**src/rtl/uart_rx_fifo.sv**
```systemverilog
// UART receiver (mid-bit sampled, 8N1) feeding a small first-word-fall-through FIFO.
// Define UART_RX_PARITY_EN for 8E1 framing with a sticky rx_parity_err output.
module uart_rx_fifo #(
    parameter int CLK_HZ     = 12_000_000,
    parameter int BIT_RATE   = 115_200,
    parameter int FIFO_DEPTH = 4
) (
    input  logic                          clk,
    input  logic                          reset,
    input  logic                          uart_rxd,
    input  logic                          rx_pop,
    output logic [7:0]                    rx_data,
    output logic                          rx_valid,
    output logic [$clog2(FIFO_DEPTH):0]   rx_count,
    output logic                          rx_overrun,
    output logic                          rx_frame_err,
`ifdef UART_RX_PARITY_EN
    output logic                          rx_parity_err,
`endif
    input  logic                          clear_errors
);

    localparam int CPB  = CLK_HZ / BIT_RATE;
    localparam int HALF = CPB / 2;
    localparam int TW   = $clog2(CPB) + 1;
    localparam int PW   = $clog2(FIFO_DEPTH);
    localparam int CW   = PW + 1;

    // Timer counts down to zero; the zero cycle is the sample point.
    localparam logic [TW-1:0] LOAD_HALF = TW'(HALF - 1);
    localparam logic [TW-1:0] LOAD_BIT  = TW'(CPB - 1);

    typedef enum logic [2:0] {
        IDLE,
        START,
        DATA,
`ifdef UART_RX_PARITY_EN
        PARITY,
`endif
        STOP,
        WAIT_HIGH
    } state_t;

    logic          sync1;
    logic          sync2;
    logic          rxs;
    logic          rxs_d;
    logic [1:0]    settle;
    state_t        state;
    logic [TW-1:0] timer;
    logic [2:0]    bit_idx;
    logic [7:0]    shreg;
    logic          tick;
    logic          push;
    logic          frame_set;
    logic          par_bad;

    logic [7:0]    mem [FIFO_DEPTH];
    logic [PW-1:0] rptr;
    logic [PW-1:0] wptr;
    logic [CW-1:0] count;
    logic          full;
    logic          do_pop;
    logic          do_push;
    logic          ovr_set;

    assign rxs  = sync2;
    assign tick = (timer == '0);

    // rxs_d only carries a 1 once real line samples have cleared the synchronizer,
    // so a line held low through reset release never looks like a falling edge.
    always_ff @(posedge clk) begin
        if (reset) begin
            sync1  <= 1'b1;
            sync2  <= 1'b1;
            settle <= 2'b00;
            rxs_d  <= 1'b0;
        end else begin
            sync1  <= uart_rxd;
            sync2  <= sync1;
            settle <= {settle[0], 1'b1};
            rxs_d  <= rxs & settle[1];
        end
    end

`ifdef UART_RX_PARITY_EN
    logic parity_set;
    assign parity_set = (state == PARITY) && tick && ((^shreg) ^ rxs);
`else
    assign par_bad = 1'b0;
`endif

    assign push      = (state == STOP) && tick && rxs && !par_bad;
    assign frame_set = (state == STOP) && tick && !rxs;

    always_ff @(posedge clk) begin
        if (reset) begin
            state        <= IDLE;
            timer        <= '0;
            bit_idx      <= '0;
            rx_frame_err <= 1'b0;
`ifdef UART_RX_PARITY_EN
            par_bad       <= 1'b0;
            rx_parity_err <= 1'b0;
`endif
        end else begin
            if (!tick)
                timer <= timer - TW'(1);

            case (state)
                IDLE: begin
                    if (rxs_d && !rxs) begin
                        timer <= LOAD_HALF;
                        state <= START;
                    end
                end
                START: begin
                    if (tick) begin
                        if (rxs) begin
                            state <= IDLE;
                        end else begin
                            timer   <= LOAD_BIT;
                            bit_idx <= '0;
                            state   <= DATA;
                        end
                    end
                end
                DATA: begin
                    if (tick) begin
                        shreg   <= {rxs, shreg[7:1]};
                        timer   <= LOAD_BIT;
                        bit_idx <= bit_idx + 3'd1;
                        if (bit_idx == 3'd7) begin
`ifdef UART_RX_PARITY_EN
                            state <= PARITY;
`else
                            state <= STOP;
`endif
                        end
                    end
                end
`ifdef UART_RX_PARITY_EN
                PARITY: begin
                    if (tick) begin
                        par_bad <= (^shreg) ^ rxs;
                        timer   <= LOAD_BIT;
                        state   <= STOP;
                    end
                end
`endif
                STOP: begin
                    if (tick)
                        state <= rxs ? IDLE : WAIT_HIGH;
                end
                WAIT_HIGH: begin
                    if (rxs)
                        state <= IDLE;
                end
                default: state <= IDLE;
            endcase

            if (frame_set)
                rx_frame_err <= 1'b1;
            else if (clear_errors)
                rx_frame_err <= 1'b0;

`ifdef UART_RX_PARITY_EN
            if (parity_set)
                rx_parity_err <= 1'b1;
            else if (clear_errors)
                rx_parity_err <= 1'b0;
`endif
        end
    end

    assign full    = (count == CW'(FIFO_DEPTH));
    assign do_pop  = rx_pop && (count != '0);
    assign do_push = push && (!full || do_pop);
    assign ovr_set = push && full && !do_pop;

    always_ff @(posedge clk) begin
        if (do_push)
            mem[wptr] <= shreg;
    end

    always_ff @(posedge clk) begin
        if (reset) begin
            rptr       <= '0;
            wptr       <= '0;
            count      <= '0;
            rx_overrun <= 1'b0;
        end else begin
            if (do_pop)
                rptr <= rptr + PW'(1);
            if (do_push)
                wptr <= wptr + PW'(1);

            case ({do_push, do_pop})
                2'b10:   count <= count + CW'(1);
                2'b01:   count <= count - CW'(1);
                default: count <= count;
            endcase

            if (ovr_set)
                rx_overrun <= 1'b1;
            else if (clear_errors)
                rx_overrun <= 1'b0;
        end
    end

    assign rx_valid = (count != '0);
    assign rx_data  = rx_valid ? mem[rptr] : 8'h00;
    assign rx_count = count;

endmodule

```
**config.mk**
```make
export PLATFORM = asap7
export DESIGN_NAME = uart_rx_fifo
export DESIGN_NICKNAME = d
export VERILOG_FILES = /design/src/rtl/uart_rx_fifo.sv
export SDC_FILE = /design/constraint.sdc
export NUM_CORES = 1
export LEC_CHECK = 0
export BUFFER_PORTS_ARGS = -buffer_cell BUFx2_ASAP7_75t_R
export CORE_MARGIN = 1
export CORE_UTILIZATION = 30
export CORNER = WC
export CTS_BUF_LIST = BUFx4_ASAP7_75t_R BUFx8_ASAP7_75t_R BUFx16f_ASAP7_75t_R
export DETAILED_ROUTE_END_ITERATION = 7
export PLACE_DENSITY = 0.46
export SKIP_CTS_REPAIR_TIMING = 1
export SKIP_LAST_GASP = 1
export SLEW_MARGIN = 10
export SYNTH_ARGS = -nofsm -noshare
export SYNTH_HDL_FRONTEND = slang
export SYNTH_SLANG_ARGS = --single-unit
export TNS_END_PERCENT = 30
```
**constraint.sdc**
```tcl
# times in ps, capacitances in fF
create_clock -name clk -period 940 [get_ports clk]
set_input_delay 235 -clock clk [delete_from_list [all_inputs] [get_ports clk]]
set_output_delay 235 -clock clk [all_outputs]
set_load 2 [all_outputs]
```
**asap7_excerpts/config.mk**
```make
# Excerpt of asap7/config.mk
# The design's config.mk overrides what is set with ?=.
export DONT_USE_CELLS          = *x1p*_ASAP7* *xp*_ASAP7*
export DONT_USE_CELLS          += SDF* ICG*
export IO_PLACER_H             ?= M4
export IO_PLACER_V             ?= M5
export PLACE_DENSITY ?= 0.60
export MIN_ROUTING_LAYER       ?= M2
export MIN_CLK_ROUTING_LAYER   ?= M4
export MAX_ROUTING_LAYER       ?= M7
```
**asap7_excerpts/tech.lef**
```lef
# Excerpt of asap7/lef/asap7_tech_1x_201209.lef
LAYER M1
  TYPE ROUTING ;
  DIRECTION VERTICAL ;
  PITCH 0.036 ;
  WIDTH 0.018 ;
END M1
LAYER M2
  TYPE ROUTING ;
  DIRECTION HORIZONTAL ;
  WIDTH 0.018 ;
  PITCH 0.045 0.036 ;
END M2
LAYER M3
  TYPE ROUTING ;
  DIRECTION VERTICAL ;
  PITCH 0.036 ;
  WIDTH 0.018 ;
END M3
LAYER M4
  TYPE ROUTING ;
  DIRECTION HORIZONTAL ;
  PITCH 0.048 ;
  WIDTH 0.024 ;
END M4
LAYER M5
  TYPE ROUTING ;
  DIRECTION VERTICAL ;
  PITCH 0.048 ;
  WIDTH 0.024 ;
END M5
LAYER M6
  TYPE ROUTING ;
  DIRECTION HORIZONTAL ;
  PITCH 0.064 ;
  WIDTH 0.032 ;
END M6
LAYER M7
  TYPE ROUTING ;
  DIRECTION VERTICAL ;
  PITCH 0.064 ;
  WIDTH 0.032 ;
  TYPE ROUTING ;
  DIRECTION VERTICAL ;
END M7
# Excerpt of asap7/lef/asap7sc7p5t_28_R_1x_220121a.lef
SITE asap7sc7p5t
  CLASS CORE ;
  SIZE 0.054 BY 0.270 ;
END asap7sc7p5t
```
**asap7_excerpts/setRC.tcl**
```tcl
# Excerpt of asap7/setRC.tcl
# kohm/um and fF/um, for estimates until the routed wires are extracted.
set_layer_rc -layer M2 -resistance 4.62311E-02 -capacitance 1.84542E-01
set_layer_rc -layer M3 -resistance 3.63251E-02 -capacitance 1.53955E-01
set_layer_rc -layer M4 -resistance 2.03083E-02 -capacitance 1.89434E-01
set_layer_rc -layer M5 -resistance 1.93005E-02 -capacitance 1.71593E-01
set_layer_rc -layer M6 -resistance 1.18619E-02 -capacitance 1.76146E-01
set_layer_rc -layer M7 -resistance 1.25311E-02 -capacitance 1.47030E-01
set_wire_rc -signal -resistance 3.23151E-02 -capacitance 1.73323E-01
set_wire_rc -clock -resistance 5.13971E-02 -capacitance 1.44549E-01
```
**asap7_excerpts/cells.lib**
```liberty
/* An excerpt, not the whole library; the values are those that the flow read. Cells: for some kinds
   of gate, the type with the most total area after synthesis of the first run. Some cells of the
   worst setup path after synthesis of the first run are included. Delay tables are given for some
   arcs of that path. The other tables are samples, cut to their first index points. All files have
   the units and conditions of the first. Everything else is left out. */
/* asap7/lib/NLDM/asap7sc7p5t_AO_RVT_SS_nldm_211120.lib.gz */
library (asap7sc7p5t_AO_RVT_SS_nldm_211120) {
  delay_model : table_lookup;
  capacitive_load_unit (1,ff);
  leakage_power_unit : "1pW";
  time_unit : "1ps";
  voltage_unit : "1V";
  input_threshold_pct_fall : 50;
  input_threshold_pct_rise : 50;
  nom_temperature : 100;
  nom_voltage : 0.63;
  output_threshold_pct_fall : 50;
  output_threshold_pct_rise : 50;
  slew_lower_threshold_pct_fall : 10;
  slew_lower_threshold_pct_rise : 10;
  slew_upper_threshold_pct_fall : 90;
  slew_upper_threshold_pct_rise : 90;
  operating_conditions (PVT_0P63V_100C) {
    process : 1;
    temperature : 100;
    voltage : 0.63;
  }
  cell (AOI21x1_ASAP7_75t_R) {
    area : 0.11664;
    leakage_power () {
      value : 1808.77;
    }
    pin (Y) {
      direction : output;
      function : "(!A1 * !B) + (!A2 * !B)";
    }
    pin (A1) {
      direction : input;
      capacitance : 1.02945;
    }
    pin (A2) {
      direction : input;
      capacitance : 0.885352;
    }
    pin (B) {
      direction : input;
      capacitance : 1.06635;
    }
  }
}
/* asap7/lib/NLDM/asap7sc7p5t_INVBUF_RVT_SS_nldm_220122.lib.gz */
library (asap7sc7p5t_INVBUF_RVT_SS_nldm_211120) {
  lu_table_template (delay_template_7x7_x1) {
    variable_1 : input_net_transition;
    variable_2 : total_output_net_capacitance;
  }
  cell (BUFx2_ASAP7_75t_R) {
    area : 0.0729;
    pin (Y) {
      direction : output;
      function : "A";
      timing () {
        related_pin : "A";
        timing_sense : positive_unate;
        timing_type : combinational;
        cell_rise (delay_template_7x7_x1) {
          index_1 ("5, 10, 20, 40, 80, 160, 320");
          index_2 ("1.44, 2.88, 5.76, 11.52, 23.04, 46.08, 92.16");
          values ( \
            "24.4071, 29.7048, 39.3654, 58.0474, 95.0163, 168.819, 316.285", \
            "26.3042, 31.6256, 41.1868, 59.9505, 96.839, 170.67, 318.201", \
            "29.897, 35.1704, 44.8399, 63.53, 100.531, 174.337, 321.807", \
            "36.702, 41.9959, 51.6744, 70.2806, 107.291, 181.112, 328.579", \
            "46.8935, 52.3365, 62.1418, 80.8792, 117.768, 191.583, 339.081", \
            "60.9308, 66.7068, 76.5867, 95.437, 132.318, 205.994, 353.48", \
            "79.8397, 86.3696, 96.8407, 115.442, 152.355, 226.391, 373.977" \
          );
        }
      }
    }
    pin (A) {
      direction : input;
      capacitance : 0.5065;
    }
  }
}
/* asap7/lib/NLDM/asap7sc7p5t_OA_RVT_SS_nldm_211120.lib.gz */
library (asap7sc7p5t_OA_RVT_SS_nldm_211120) {
  cell (OA21x2_ASAP7_75t_R) {
    area : 0.10206;
    leakage_power () {
      value : 2495.68;
    }
    pin (Y) {
      direction : output;
      function : "(A1 * B) + (A2 * B)";
    }
    pin (A1) {
      direction : input;
      capacitance : 0.513005;
    }
    pin (A2) {
      direction : input;
      capacitance : 0.542924;
    }
    pin (B) {
      direction : input;
      capacitance : 0.531608;
    }
  }
}
/* asap7/lib/NLDM/asap7sc7p5t_SEQ_RVT_SS_nldm_220123.lib */
library (asap7sc7p5t_SEQ_RVT_SS_nldm_220123) {
  lu_table_template (delay_template_7x7) {
    variable_1 : input_net_transition;
    variable_2 : total_output_net_capacitance;
  }
  power_lut_template (passive_power_template_7x1) {
    variable_1 : input_transition_time;
  }
  cell (DFFHQNx1_ASAP7_75t_R) {
    area : 0.2916;
    leakage_power () {
      value : 3148.24;
    }
    pin (QN) {
      direction : output;
      function : "IQN";
      timing () {
        related_pin : "CLK";
        timing_sense : non_unate;
        timing_type : rising_edge;
        cell_rise (delay_template_7x7) {
          index_1 ("5, 10, 20, 40, 80, 160, 320");
          index_2 ("0.72, 1.44, 2.88, 5.76, 11.52, 23.04, 46.08");
          values ( \
            "68.8935, 76.5347, 89.0468, 110.158, 148.157, 222.098, 369.315", \
            "70.7005, 78.3365, 90.8545, 111.962, 149.964, 223.905, 371.122", \
            "74.3807, 82.0118, 94.5251, 115.641, 153.635, 227.579, 374.803", \
            "81.1795, 88.81, 101.323, 122.435, 160.434, 234.392, 381.591", \
            "91.51, 99.1698, 111.686, 132.8, 170.79, 244.732, 391.961", \
            "106.218, 113.873, 126.389, 147.51, 185.513, 259.439, 406.666", \
            "126.752, 134.408, 146.944, 168.06, 206.058, 280.033, 427.459" \
          );
        }
      }
    }
    pin (CLK) {
      direction : input;
      capacitance : 0.446638;
      internal_power () {
        when : "(!D * !QN)";
        fall_power (passive_power_template_7x1) {
          index_1 ("5, 10, 20");
          values ( \
            "0.451302, 0.449199, 0.445102" \
          );
        }
      }
    }
    pin (D) {
      direction : input;
      capacitance : 0.524726;
    }
    ff (IQN,IQNN) {
      clocked_on : "CLK";
      next_state : "!D";
    }
  }
}
/* asap7/lib/NLDM/asap7sc7p5t_SIMPLE_RVT_SS_nldm_211120.lib.gz */
library (asap7sc7p5t_SIMPLE_RVT_SS_nldm_211120) {
  lu_table_template (delay_template_7x7_x1) {
    variable_1 : input_net_transition;
    variable_2 : total_output_net_capacitance;
  }
  cell (AND2x2_ASAP7_75t_R) {
    area : 0.08748;
    leakage_power () {
      value : 2258.46;
    }
    pin (Y) {
      direction : output;
      function : "(A * B)";
    }
    pin (A) {
      direction : input;
      capacitance : 0.447496;
    }
    pin (B) {
      direction : input;
      capacitance : 0.490388;
    }
  }
  cell (NAND2x1_ASAP7_75t_R) {
    area : 0.08748;
    leakage_power () {
      value : 1019.9;
    }
    pin (Y) {
      direction : output;
      function : "(!A) + (!B)";
      timing () {
        related_pin : "B";
        timing_sense : negative_unate;
        timing_type : combinational;
        cell_fall (delay_template_7x7_x1) {
          index_1 ("5, 10, 20, 40, 80, 160, 320");
          index_2 ("0.72, 1.44, 2.88, 5.76, 11.52, 23.04, 46.08");
          values ( \
            "9.04854, 12.295, 18.7377, 31.3295, 56.5121, 106.926, 207.685", \
            "10.6959, 13.9157, 20.2713, 32.9274, 58.1465, 108.504, 209.284", \
            "13.6523, 17.3212, 23.6727, 36.3268, 61.5266, 111.892, 212.49", \
            "17.6222, 22.6604, 30.5918, 43.5317, 68.4885, 118.522, 219.377", \
            "22.5577, 29.4689, 40.4363, 56.6554, 82.4762, 132.469, 232.882", \
            "28.3729, 38.0318, 53.0942, 75.6394, 108.877, 159.779, 261.03", \
            "34.65, 47.8183, 68.7592, 99.8869, 144.873, 213.552, 318.866" \
          );
        }
      }
    }
    pin (A) {
      direction : input;
      capacitance : 0.924899;
    }
    pin (B) {
      direction : input;
      capacitance : 0.924444;
    }
  }
}
```
# The excerpt's cells in the synthesized netlist of the first run
[synth_cell_usage]
columns = ["cell", "count", "area_um2"]
rows = [
  ["DFFHQNx1", 70, 20.412],
  ["NAND2x1", 44, 3.849],
  ["OA21x2", 33, 3.368],
  ["AOI21x1", 27, 3.149],
  ["AND2x2", 33, 2.887],
  ["BUFx2", 18, 1.312],
  ["types not in the excerpt (26)", 159, 14.813],
  ["all cells", 384, 49.791],
]

# Cell delays on the worst setup path before layout of the first run
# OpenSTA, ideal clock, no wires.
[synth_path_start]
path_kind = "flip-flop to output port"
launch_clock_arrival_ps = 0.0
[synth_arcs]
columns = ["cell", "pins", "edge_in_out", "in_slew_ps", "fanout", "output_load_fF", "arc_delay_ps", "out_arrival_ps"]
rows = [
  ["DFFHQNx1", "CLK->QN", "rise->rise", 0.0, 5, 3.37, 90.8, 90.8],
  ["BUFx2", "A->Y", "rise->rise", 65.4, 10, 9.24, 69.6, 160.4],
  ["NAND2x1", "B->Y", "rise->fall", 71.3, 1, 0.36, 18.2, 178.7],
  ["OA211x2", "B->Y", "fall->fall", 21.1, 1, 0.54, 54.1, 232.7],
  ["OA21x2", "A2->Y", "fall->fall", 20.1, 1, 2.00, 42.3, 275.1],
]
[synth_capture]
arrival_ps = 275.1
required_time_ps = 705.0
path_slack_ps = 429.9

==> reports/metrics.yaml, run 1 <==
run_status:
  status: "complete, no violations"
route:
  vias: 3059
  post-route-drc-count: 0
  dr.first_iter.drc_count: 38
  post_drt_via_cell_ratio: 6.307
  wl_per_cell_um: 1.796
  first_pass_iters: 2
  ant_nets: 0
  drt-total-wl_um: 871
flow_run:
  maxCapViolations: 0
synthesis:
  synth.largest_area_cell: "DFFHQNx1"
  netlist.area_leader.share_pct: 41.00
  syn_avg_cell_area_sq_um: 0.1297
  yosys_warnings: 1
  ys_types: 32
  synthTopCellsByArea: "DFFHQNx1 41%, NAND2x1 7.7%, OA21x2 6.8%"
  syn-num-nets: 389
  synth.yosys.seq_area_share_pct: 41.00
  synth_area_sq_um: 49.79
  synth_cells: 384
  ys_seq_elements: 70
finish:
  final_common_cell: "DFFHQNx1"
  synthToLayoutAreaGrowth_pct: 6.588
  final_cell_mix: "69 x DFFHQNx1, 44 x NAND2x1, 43 x INVx1, 33 x OA21x2, 33 x AND2x2"
  drive_gt1_share_pct: 35.55
  multi_input_area_sq_um: 24.84
  num_antenna_cells: 0
  final_cell_area_sq_um: 53.07
  utilization_pct: 32.54
  ff_latch_area_sq_um: 20.43
  fillCellCount: 807
  nets: 391
grt:
  grt_pass1_wl_mm: 1.410
  grt_pass1_vias: 2846
  grt_usage_pct: 5.065
  grt-ovfl-total: 0
  grt_max_degree: 33
die:
  ioPinCount: 19
  die_width_um: 14.88
  die_h_um: 14.88
  initial_core_util_pct: 30.53
  core_sq_um: 163.1
  dieArea_sq_um: 221.5
  rows: 47
pwr:
  switching_share_pct: 28.70
  vdd_drop_max_v: 0.0006603
  p_per_area_nw_per_um2: 3190
  power.share.clock_pct: 29.5
  seq_power_share_pct: 47.5
  p_comb_share_pct: 23.0
  leakagePower_nw: 694.5
  intPower_mw: 0.1200
  p_sw_mw: 0.04858
worst_setup_path:
  worst-setup-path-type: "flip-flop to output port"
  cp_slowest_cell: "DFFHQNx2"
  worst_setup_path_start_kind: "flip-flop"
  end_kind: "output port"
  crit_chain: "NAND2x1, OA211x2, OA21x2, BUFx2"
  critPathMaxStageDelay_ps: 183
  critical_path.max_fanout: 32
  arrival_ps: 443
  r2r_start: "timer[0]"
  worstPathRequired_ps: 705
sta:
  hold_violations: 0
  drv_slew: 0
  rsz0062_at_grt: "false"
  hold_ws_ps: 62.66
  maxSlewHeadroom_pct: 31.04
  setup_tns_ps: 0
  skew_ps: 7.535
  period_needed_ps: 678.1
  setup_violations: 0
  tightest_slew_ps: 220.7
  fmax_ghz: 1.475
  fin_crit_sh_pct: 72.14
place:
  dpl_cell_area_sq_um: 51.26
  io_buffer_count: 18
  routabilityCongestion: 0.5114
  hpwl_um: 601.9
cts:
  htreeDepth: 3
  cts_made_buffers: 9
  clkLatencyLatePin_ps: 92
  clockBufferDepth: 2
  cts_root_buffer: "BUFx4"
  cts_tree: "built"
  clock_sinks: 70
  path_clk_slew_ps: 33
hold_path:
  hp-class: "flip-flop to flip-flop"
  hp-start: "sync1"
-- Yosys cell counts --
cell type  instances
AND2x2            33
AND3x1            15
AND4x1             4
AND4x2             2
AND5x2             2
AO21x1             7
AO221x1            1
AO22x1             1
AOI21x1           27
BUFx12f            2
BUFx2             18
BUFx3              3
BUFx4f             3
BUFx6f             1
DFFHQNx1          70
INVx1             43
INVx2              1
NAND2x1           44
NAND3x1            2
NOR2x1            13
NOR2x2             2
OA211x2           22
OA21x2            33
OAI21x1            4
OAI22x1            2
OR2x2              3
OR2x4              1
OR3x1             12
OR4x1              5
OR5x1              3
XNOR2x2            4
XOR2x2             1
-- worst paths after layout --
| kind | end | slack [ps] | cells past startpoint |
|---|---|---|---|
| setup / recovery | rx_data[2] | 262 | 4 |
| setup reg to reg | mem[0][5] | 441 | 4 |
| hold reg to reg | rxs | 63 | 1 |
| hold / removal | rxs | 63 | 1 |
-- through the flow --
stage / power [mW] / std cells / setup WS, ps
after floorplan: 0.1204 / 384 / 429.9
after global placement: 0.1228 / 469 / 360.6
after detailed placement: 0.1226 / 469 / 359.5
after CTS: 0.1711 / 485 / 252.6
after global routing: 0.1758 / 485 / 236.7
final: 0.1693 / 485 / 261.9
-- cell families (layout without fill, tap and decap cells) --
logic type             after synthesis  after routing  share of synthesized area (%)
buffers and inverters               71             78                          9.107
flip-flops                          70             70                          41.00
AND/OR/NAND/NOR                    141            141                          26.73
XOR/XNOR                             5              5                          1.611
AO/OA/AOI/OAI                       97             97                          21.55
-- layer usage --
layer  routed length [um]  track usage, %
M2                    396           11.62
M3                    417           9.574
M4                     33           1.710
M5                     22           1.871
M6                      0               0
M7                      0               0
-- power groups by stage --
| stage | clock [mW] | combinational, mW | sequential [mW] |
|---|---|---|---|
| 5_1_grt | 0.0535 | 0.0416 | 0.0807 |
| 3_5_place_dp | 0 | 0.0395 | 0.0831 |
| 4_1_cts | 0.0511 | 0.0396 | 0.0804 |
| 2_1_floorplan | 0 | 0.0390 | 0.0814 |
| 6_report | 0.0500 | 0.0389 | 0.0804 |
| 3_3_place_gp | 0 | 0.0396 | 0.0831 |
-- state kept, by name (all words and copies together) (netlist names), 2 cells and up, named ones only --
name	count
bit_idx	3
mem	32
rptr	2
rx_count	3
settle	2
shreg	8
state	3
timer	8
wptr	2
-- layout make-up --
| class | instances | area share (%) |
|---|---|---|
| Sequential cell | 70 | 38.49 |
| Inverter | 44 | 3.654 |
| Clock inverter | 1 | 0.1099 |
| Multi-Input combinational cell | 243 | 46.81 |
| Clock buffer | 15 | 3.297 |
| Timing Repair Buffer | 18 | 2.473 |
| Tap cell | 94 | 5.165 |
-- critical path: cells and delay by family, from the launching register on --
family	cells	cell delay, ps
DFF	1	183
AOI/OAI and AO/OA	2	101
buffers and inverters	1	34
and+or+nand+nor	1	27
Note: power is estimated with default switching activity, not from simulation.
==> run 2, diff against run 1 <==
--- a/config.mk
+++ b/config.mk
@@ -5,6 +5,7 @@
 export SDC_FILE = /design/constraint.sdc
 export NUM_CORES = 1
 export LEC_CHECK = 0
+export ABC_AREA = 1
 export BUFFER_PORTS_ARGS = -buffer_cell BUFx2_ASAP7_75t_R
 export CORE_MARGIN = 1
 export CORE_UTILIZATION = 30
==> constraint.sdc (replaced) <==
# times in ps, capacitances in fF
create_clock -name clk -period 680 [get_ports clk]
set_input_delay 170 -clock clk [delete_from_list [all_inputs] [get_ports clk]]
set_output_delay 170 -clock clk [all_outputs]
set_load 2 [all_outputs]
==> run 2 against run 1 <==
Clock power grew 40%. Sequential share of layout area is 1.5 points lower. Cell count increased by 5.6%. First-iteration DRC count up 55%. Synthesized cell count is 4.4% higher. Clock skew fell by 1.8 ps. Wire length rose by 3.9%. Combinational power grew 32%. Via count is 3.8% higher. Die area up 2.3%. Worst setup slack got worse by 190 ps.
==> reports/metrics.yaml, run 2 <==
run_status:
  status: "complete, no violations"
synthesis:
  syn_avg_cell_area_sq_um: 0.1274  # -1.7%
  dominantRegCellSynth: "DFFHQNx1"
  synth.yosys.seq_area_share_pct: 39.94  # -1.1 points
  ys_async_sr_fraction_pct: 0  # unchanged
  synth.most_common_cell: "DFFHQNx1"
  synth_cells: 401  # +4.4%
  syn-num-nets: 406  # +4.4%
  synthTopCellsByArea: "DFFHQNx1 40%, AO21x1 8.4%, NAND2x1 8.2%"
  netlist_top_cells_count: "70 x DFFHQNx1, 51 x INVx1, 49 x AO21x1"
  netlist.area_leader.share_pct: 39.94  # -1.1 points
  ys_types: 33  # +3.1%
  synth.largest_area_cell: "DFFHQNx1"
  ys_seq_elements: 70  # unchanged
  synth_area_sq_um: 51.10  # +2.6%
  yosys_warnings: 1  # unchanged
die:
  dieArea_sq_um: 226.5  # +2.3%
  die_h_um: 15.05  # +1.1%
  initial_core_util_pct: 30.30  # -0.23 points
  ioPinCount: 19  # unchanged
  die_width_um: 15.05  # +1.1%
  rows: 48  # +2.1%
  core_sq_um: 168.7  # +3.4%
grt:
  grt-ovfl-total: 0  # unchanged
  grt_pass1_wl_mm: 1.452  # +3.0%
  grt_pass1_vias: 2895  # +1.7%
  grt_usage_pct: 5.157  # +0.093 points
  grt_max_degree: 22  # -33%
sta:
  setup_tns_ps: 0  # unchanged
  fin_crit_sh_pct: 88.86
  drv_slew: 0  # unchanged
  skew_ps: 5.785  # -1.750 ps
  worst_slack_ps: 75.77  # -186.2 ps
  hold_violations: 0  # unchanged
  maxSlewHeadroom_pct: 28.57  # -2.5 points
  hold_ws_ps: 68.35  # +5.692 ps
  tightest_slew_ps: 228.6  # +7.894 ps
  fmax_ghz: 1.655
  period_needed_ps: 604.2
  setup_violations: 0  # unchanged
  rsz0062_at_grt: "false"
worst_setup_path:
  r2r_start: "timer[0]"
  critical_path.max_fanout: 9  # -72%
  worst-setup-path-type: "flip-flop to output port"
  reg2regPathDepth: 8  # +4
  crit_path_end: "rx_data[3]"
  end_kind: "output port"
  worstPathRequired_ps: 510  # -195 ps
  r2r_slack_ps: 143  # -298 ps
  arrival_ps: 434  # -9 ps
  worst_setup_path_start_kind: "flip-flop"
  worstReg2RegEnd: "mem[1][5]"
cts:
  clock_sinks: 70  # unchanged
  cts_made_buffers: 9  # unchanged
  clockBufferDepth: 2  # unchanged
  cts_tree: "built"
  cts_root_buffer: "BUFx4"
  htreeDepth: 3  # unchanged
  clkLatencyLatePin_ps: 91  # about the same
  path_clk_slew_ps: 33  # about the same
place:
  io_buffer_count: 18  # unchanged
  dpl_cell_area_sq_um: 53.33  # +4.0%
  hpwl_um: 672.1  # +12%
  routabilityCongestion: 0.5341  # +4.4%
  pre_cts_ws_ps: 116.8  # -242.6 ps
finish:
  largest_reg_flops: 32  # unchanged
  fillCellCount: 799  # -0.99%
  ff_latch_area_sq_um: 20.41  # about the same
  drive_gt1_share_pct: 20.67  # -15 points
  multi_input_area_sq_um: 25.82  # +3.9%
  largest_registers: "mem: 32 flops, shreg: 8 flops, timer: 8 flops"
  largest-register: "mem"
  synthToLayoutAreaGrowth_pct: 7.988
  nets: 416  # +6.4%
  final_cell_mix: "70 x DFFHQNx1, 51 x INVx1, 49 x AO21x1, 48 x NAND2x1, 24 x OAI21x1"
  final_common_cell: "DFFHQNx1"
  num_antenna_cells: 0  # unchanged
  final_cell_area_sq_um: 55.19  # +4.0%
route:
  dr.first_iter.drc_count: 59  # +55%
  ant_nets: 0  # unchanged
  post-route-drc-count: 0  # unchanged
  drt-total-wl_um: 905  # +3.9%
  first_pass_iters: 3  # +1
  wl_per_cell_um: 1.768  # -1.6%
  vias: 3176  # +3.8%
  post_drt_via_cell_ratio: 6.203  # -1.7%
hold_path:
  hp-class: "flip-flop to flip-flop"
flow_run:
  maxCapViolations: 0  # unchanged
pwr:
  vdd_drop_max_v: 0.0009900  # +50%
  leakagePower_nw: 694.8  # about the same
  p_per_area_nw_per_um2: 4205  # +32%
-- run 2: through the flow --
step           total power [mW]  instances  util [%]
3_3_place_gp             0.1659        496     31.62
2_1_floorplan            0.1604        401         -
4_1_cts                  0.2342        512     32.72
3_5_place_dp             0.1659        496     31.62
5_1_grt                  0.2408        512     32.72
6_report                 0.2320        512     32.72
-- run 2: metal layers --
metal	routed length [um]	GRT usage, %	part of all wire [%]	vias up
M1	-	-	-	1312
M2	430	12.90	48	1731
M3	402	8.903	44	106
M4	45	1.653	5.0	27
M5	26	1.938	2.9	0
M6	0	0	0	0
M7	0	0	0	-
-- run 2: cell families (layout without fill, tap and decap cells) --
group                     count (synthesis)  after routing  share of synthesized area, %
DFF                                      70             70                         39.94
buffers and inverters                    81             96                         9.529
AOI/OAI and AO/OA                        98             98                         19.57
and+or+nand+nor                         148            148                         29.70
xor gates and xnor gates                  4              4                         1.255
-- run 2: critical path, cell delays in order, from the launching register on --
cell and delay (ps):
DFFHQNx1 126, INVx1 73, AO21x1 47, AO21x1 40, AOI21x1 18, BUFx2 38
-- run 2: cell type report --
cell class,count,area share [%]
Sequential cell,70,36.99
Tap cell,96,5.073
Timing Repair Buffer,20,2.642
Inverter,60,5.152
Multi-Input combinational cell,250,46.79
Clock buffer,16,3.355
-- run 2: where the power goes --
group	switching, mW	leakage (nW)	internal [mW]
Clock	0.0317	31.4	0.0382
Combinational	0.0282	464	0.0226
Sequential	0.00583	199	0.105
Total	0.0657	695	0.166
-- run 2: worst min path at each step --
stage,start,end,cells after the start
6_report,sync1,rxs,1
4_1_cts,sync1,rxs,1
3_3_place_gp,sync1,rxs,1
5_1_grt,sync1,rxs,1
2_1_floorplan,sync1,rxs,1
3_5_place_dp,sync1,rxs,1
==> run 3, diff against run 2 <==
==> constraint.sdc (replaced) <==
# times in ps, capacitances in fF
create_clock -name clk -period 680 [get_ports clk]
set_input_delay 0 -clock clk [delete_from_list [all_inputs] [get_ports clk]]
set_output_delay 0 -clock clk [all_outputs]
set_load 2 [all_outputs]
==> run 3 against run 2 <==
Hold slack got worse by 56 ps. First-iteration DRC count increased by 17%. Wire length increased by 3.5%. Global-route usage about the same. Die area unchanged. Cell count increased by 2.0%. Fmax increased by 9.1%. Worst setup slack improved by 50 ps. Critical endpoint is now rx_data[6]. Largest power group unchanged.
==> reports/metrics.yaml, run 3 (same netlist as run 2, synthesis figures left out) <==
cts:
  cts_tree: "built"
  cts_root_buffer: "BUFx4"
  clock_sinks: 70  # unchanged
  htreeDepth: 3  # unchanged
  clockBufferDepth: 2  # unchanged
  cts_made_buffers: 9  # unchanged
  clkLatencyLatePin_ps: 92  # +2 ps
  path_clk_slew_ps: 35  # +2 ps
finish:
  final_common_cell: "DFFHQNx1"
  synthToLayoutAreaGrowth_pct: 8.787
  largest-register: "mem"
  largest_reg_flops: 32  # unchanged
  largest_registers: "mem: 32 flops, shreg: 8 flops, timer: 8 flops"
  num_antenna_cells: 0  # unchanged
  nets: 426  # +2.4%
  drive_gt1_share_pct: 22.54  # +1.9 points
  final_cell_mix: "70 x DFFHQNx1, 51 x INVx1, 49 x AO21x1, 48 x NAND2x1, 30 x BUFx2"
grt:
  grt_max_degree: 22  # unchanged
  grt_pass1_wl_mm: 1.455  # +0.21%
  grt_usage_pct: 5.156  # about the same
  grt_pass1_vias: 2981  # +3.0%
  grt-ovfl-total: 0  # unchanged
route:
  dr.first_iter.drc_count: 69  # +17%
  vias: 3269  # +2.9%
  wl_m4_um: 50  # +11%
  ant_nets: 0  # unchanged
  wl_m3_um: 435  # +8.2%
  wl_m2_um: 423  # -1.6%
  post_drt_via_cell_ratio: 6.262  # +0.96%
  first_pass_iters: 4  # +1
  post-route-drc-count: 0  # unchanged
  wl_per_cell_um: 1.795  # +1.6%
  drt-total-wl_um: 937  # +3.5%
sta:
  fin_crit_sh_pct: 81.45  # -7.4 points
  hold_ws_ps: 12.76  # -55.59 ps
  drv_slew: 0  # unchanged
  rsz0062_at_grt: "false"
  maxSlewHeadroom_pct: 27.54  # -1.0 points
  tightest_slew_ps: 231.9  # +3.299 ps
  setup_tns_ps: 0  # unchanged
  setup_violations: 0  # unchanged
  hold_violations: 0  # unchanged
  period_needed_ps: 553.9  # -50.34 ps
  skew_ps: 6.844  # +1.059 ps
  fmax_ghz: 1.805  # +9.1%
worst_setup_path:
  cp_slowest_cell: "DFFHQNx1"
  timing.critical_path.buf_inv: 2  # unchanged
  crit_family: "buffers and inverters"
  r2r_start: "timer[0]"
  worstReg2RegEnd: "mem[1][3]"
  critPathMaxStageDelay_ps: 166  # +40 ps
  crit_chain: "INVx1, AO21x1, AO21x1, AOI21x1, BUFx2"
  critical_path.max_fanout: 17  # +8
  reg2regPathDepth: 8  # unchanged
  worstPathRequired_ps: 680  # +170 ps
  worst-setup-path-type: "flip-flop to output port"
  r2r_slack_ps: 140  # -2 ps
  worst_setup_path_start_kind: "flip-flop"
  arrival_ps: 554  # +120 ps
  end_kind: "output port"
  path_common_cell: "AO21x1"
die:
  core_sq_um: 168.7  # unchanged
  die_width_um: 15.05  # unchanged
  rows: 48  # unchanged
  ioPinCount: 19  # unchanged
  die_h_um: 15.05  # unchanged
  dieArea_sq_um: 226.5  # unchanged
  initial_core_util_pct: 30.30  # unchanged
pwr:
  power.share.clock_pct: 27.2  # -2.9 points
  vdd_drop_max_v: 0.001028  # +3.8%
  p_sw_mw: 0.06984  # +6.3%
  intPower_mw: 0.1530  # -7.7%
  seq_power_share_pct: 49.7  # +1.9 points
  leakagePower_nw: 700.1  # +0.75%
  p_per_area_nw_per_um2: 4020  # -4.4%
  p_comb_share_pct: 23.1  # +1.0 points
  switching_share_pct: 31.25  # +2.9 points
hold_path:
  hold_end: "bit_idx[0]"
  hp-class: "primary input to flip-flop"
  hp-start: "reset"
  worstHoldPathCells: 5  # +4
place:
  routabilityCongestion: 0.5238  # -1.9%
  hpwl_um: 675.5  # +0.51%
  io_buffer_count: 18  # unchanged
run_status:
  status: "complete, no violations"
flow_run:
  maxCapViolations: 0  # unchanged
-- run 3: cell types whose count changed in the layout (fill, tap and decap cells not counted), sizes merged --
cell	before	now
INV	60	66
BUF	36	40
-- run 3: through the flow --
step	instance area (sq um)	power [mW]	instances	setup slack [ps]	utilization, %
3_5_place_dp	53.19	0.1661	494	144.3	31.54
2_1_floorplan	51.10	0.1604	401	252.5	-
5_1_grt	55.59	0.2321	522	95.07	32.96
4_1_cts	54.72	0.2250	510	119.1	32.44
6_report	55.59	0.2235	522	126.1	32.96
3_3_place_gp	53.19	0.1660	494	149.5	31.54
-- run 3: power groups by stage --
stage               Sequential, mW  Clock (mW)  Combinational, mW
floorplan                    0.114           0             0.0466
global placement             0.115           0             0.0513
detailed placement           0.115           0             0.0512
CTS                          0.111      0.0625             0.0516
global route                 0.111      0.0656             0.0551
finish                       0.111      0.0608             0.0517
-- run 3: layout make-up --
| class | instances | area (sq um) |
|---|---|---|
| Clock buffer | 10 | 1.094 |
| Clock inverter | 6 | 0.4374 |
| Fill cell | 814 | 113.1 |
| Inverter | 60 | 2.843 |
| Multi-Input combinational cell | 250 | 25.82 |
| Sequential cell | 70 | 20.41 |
| Tap cell | 96 | 2.799 |
| Timing Repair Buffer | 30 | 2.187 |
-- run 3: worst max path at each step --
stage / start / to / slack (ps) / cells past startpoint
after floorplan: timer[0] / mem[1][0] / 252 / 10
after CTS: flip-flop / rx_data[6] / 119 / 5
final: flip-flop / rx_data[6] / 126 / 5
after detailed placement: timer[0] / mem[1][5] / 144 / 8
after global routing: flip-flop / rx_data[1] / 95 / 5
after global placement: timer[0] / mem[1][4] / 149 / 8
-- run 3: per-layer routing --
metal	global-route usage, %	part of all wire (%)	up-vias
M1	-	-	1332
M2	12.15	45	1793
M3	9.359	46	115
M4	1.810	5.3	29
M5	1.993	2.9	0
M6	0	0	0
M7	0	0	-
-- run 3: worst reg2reg max path, delay by kind of cell (launching register included) --
| kind | cells | stage delay [ps] |
|---|---|---|
| DFF | 1 | 109 |
| and+or+nand+nor | 8 | 409 |
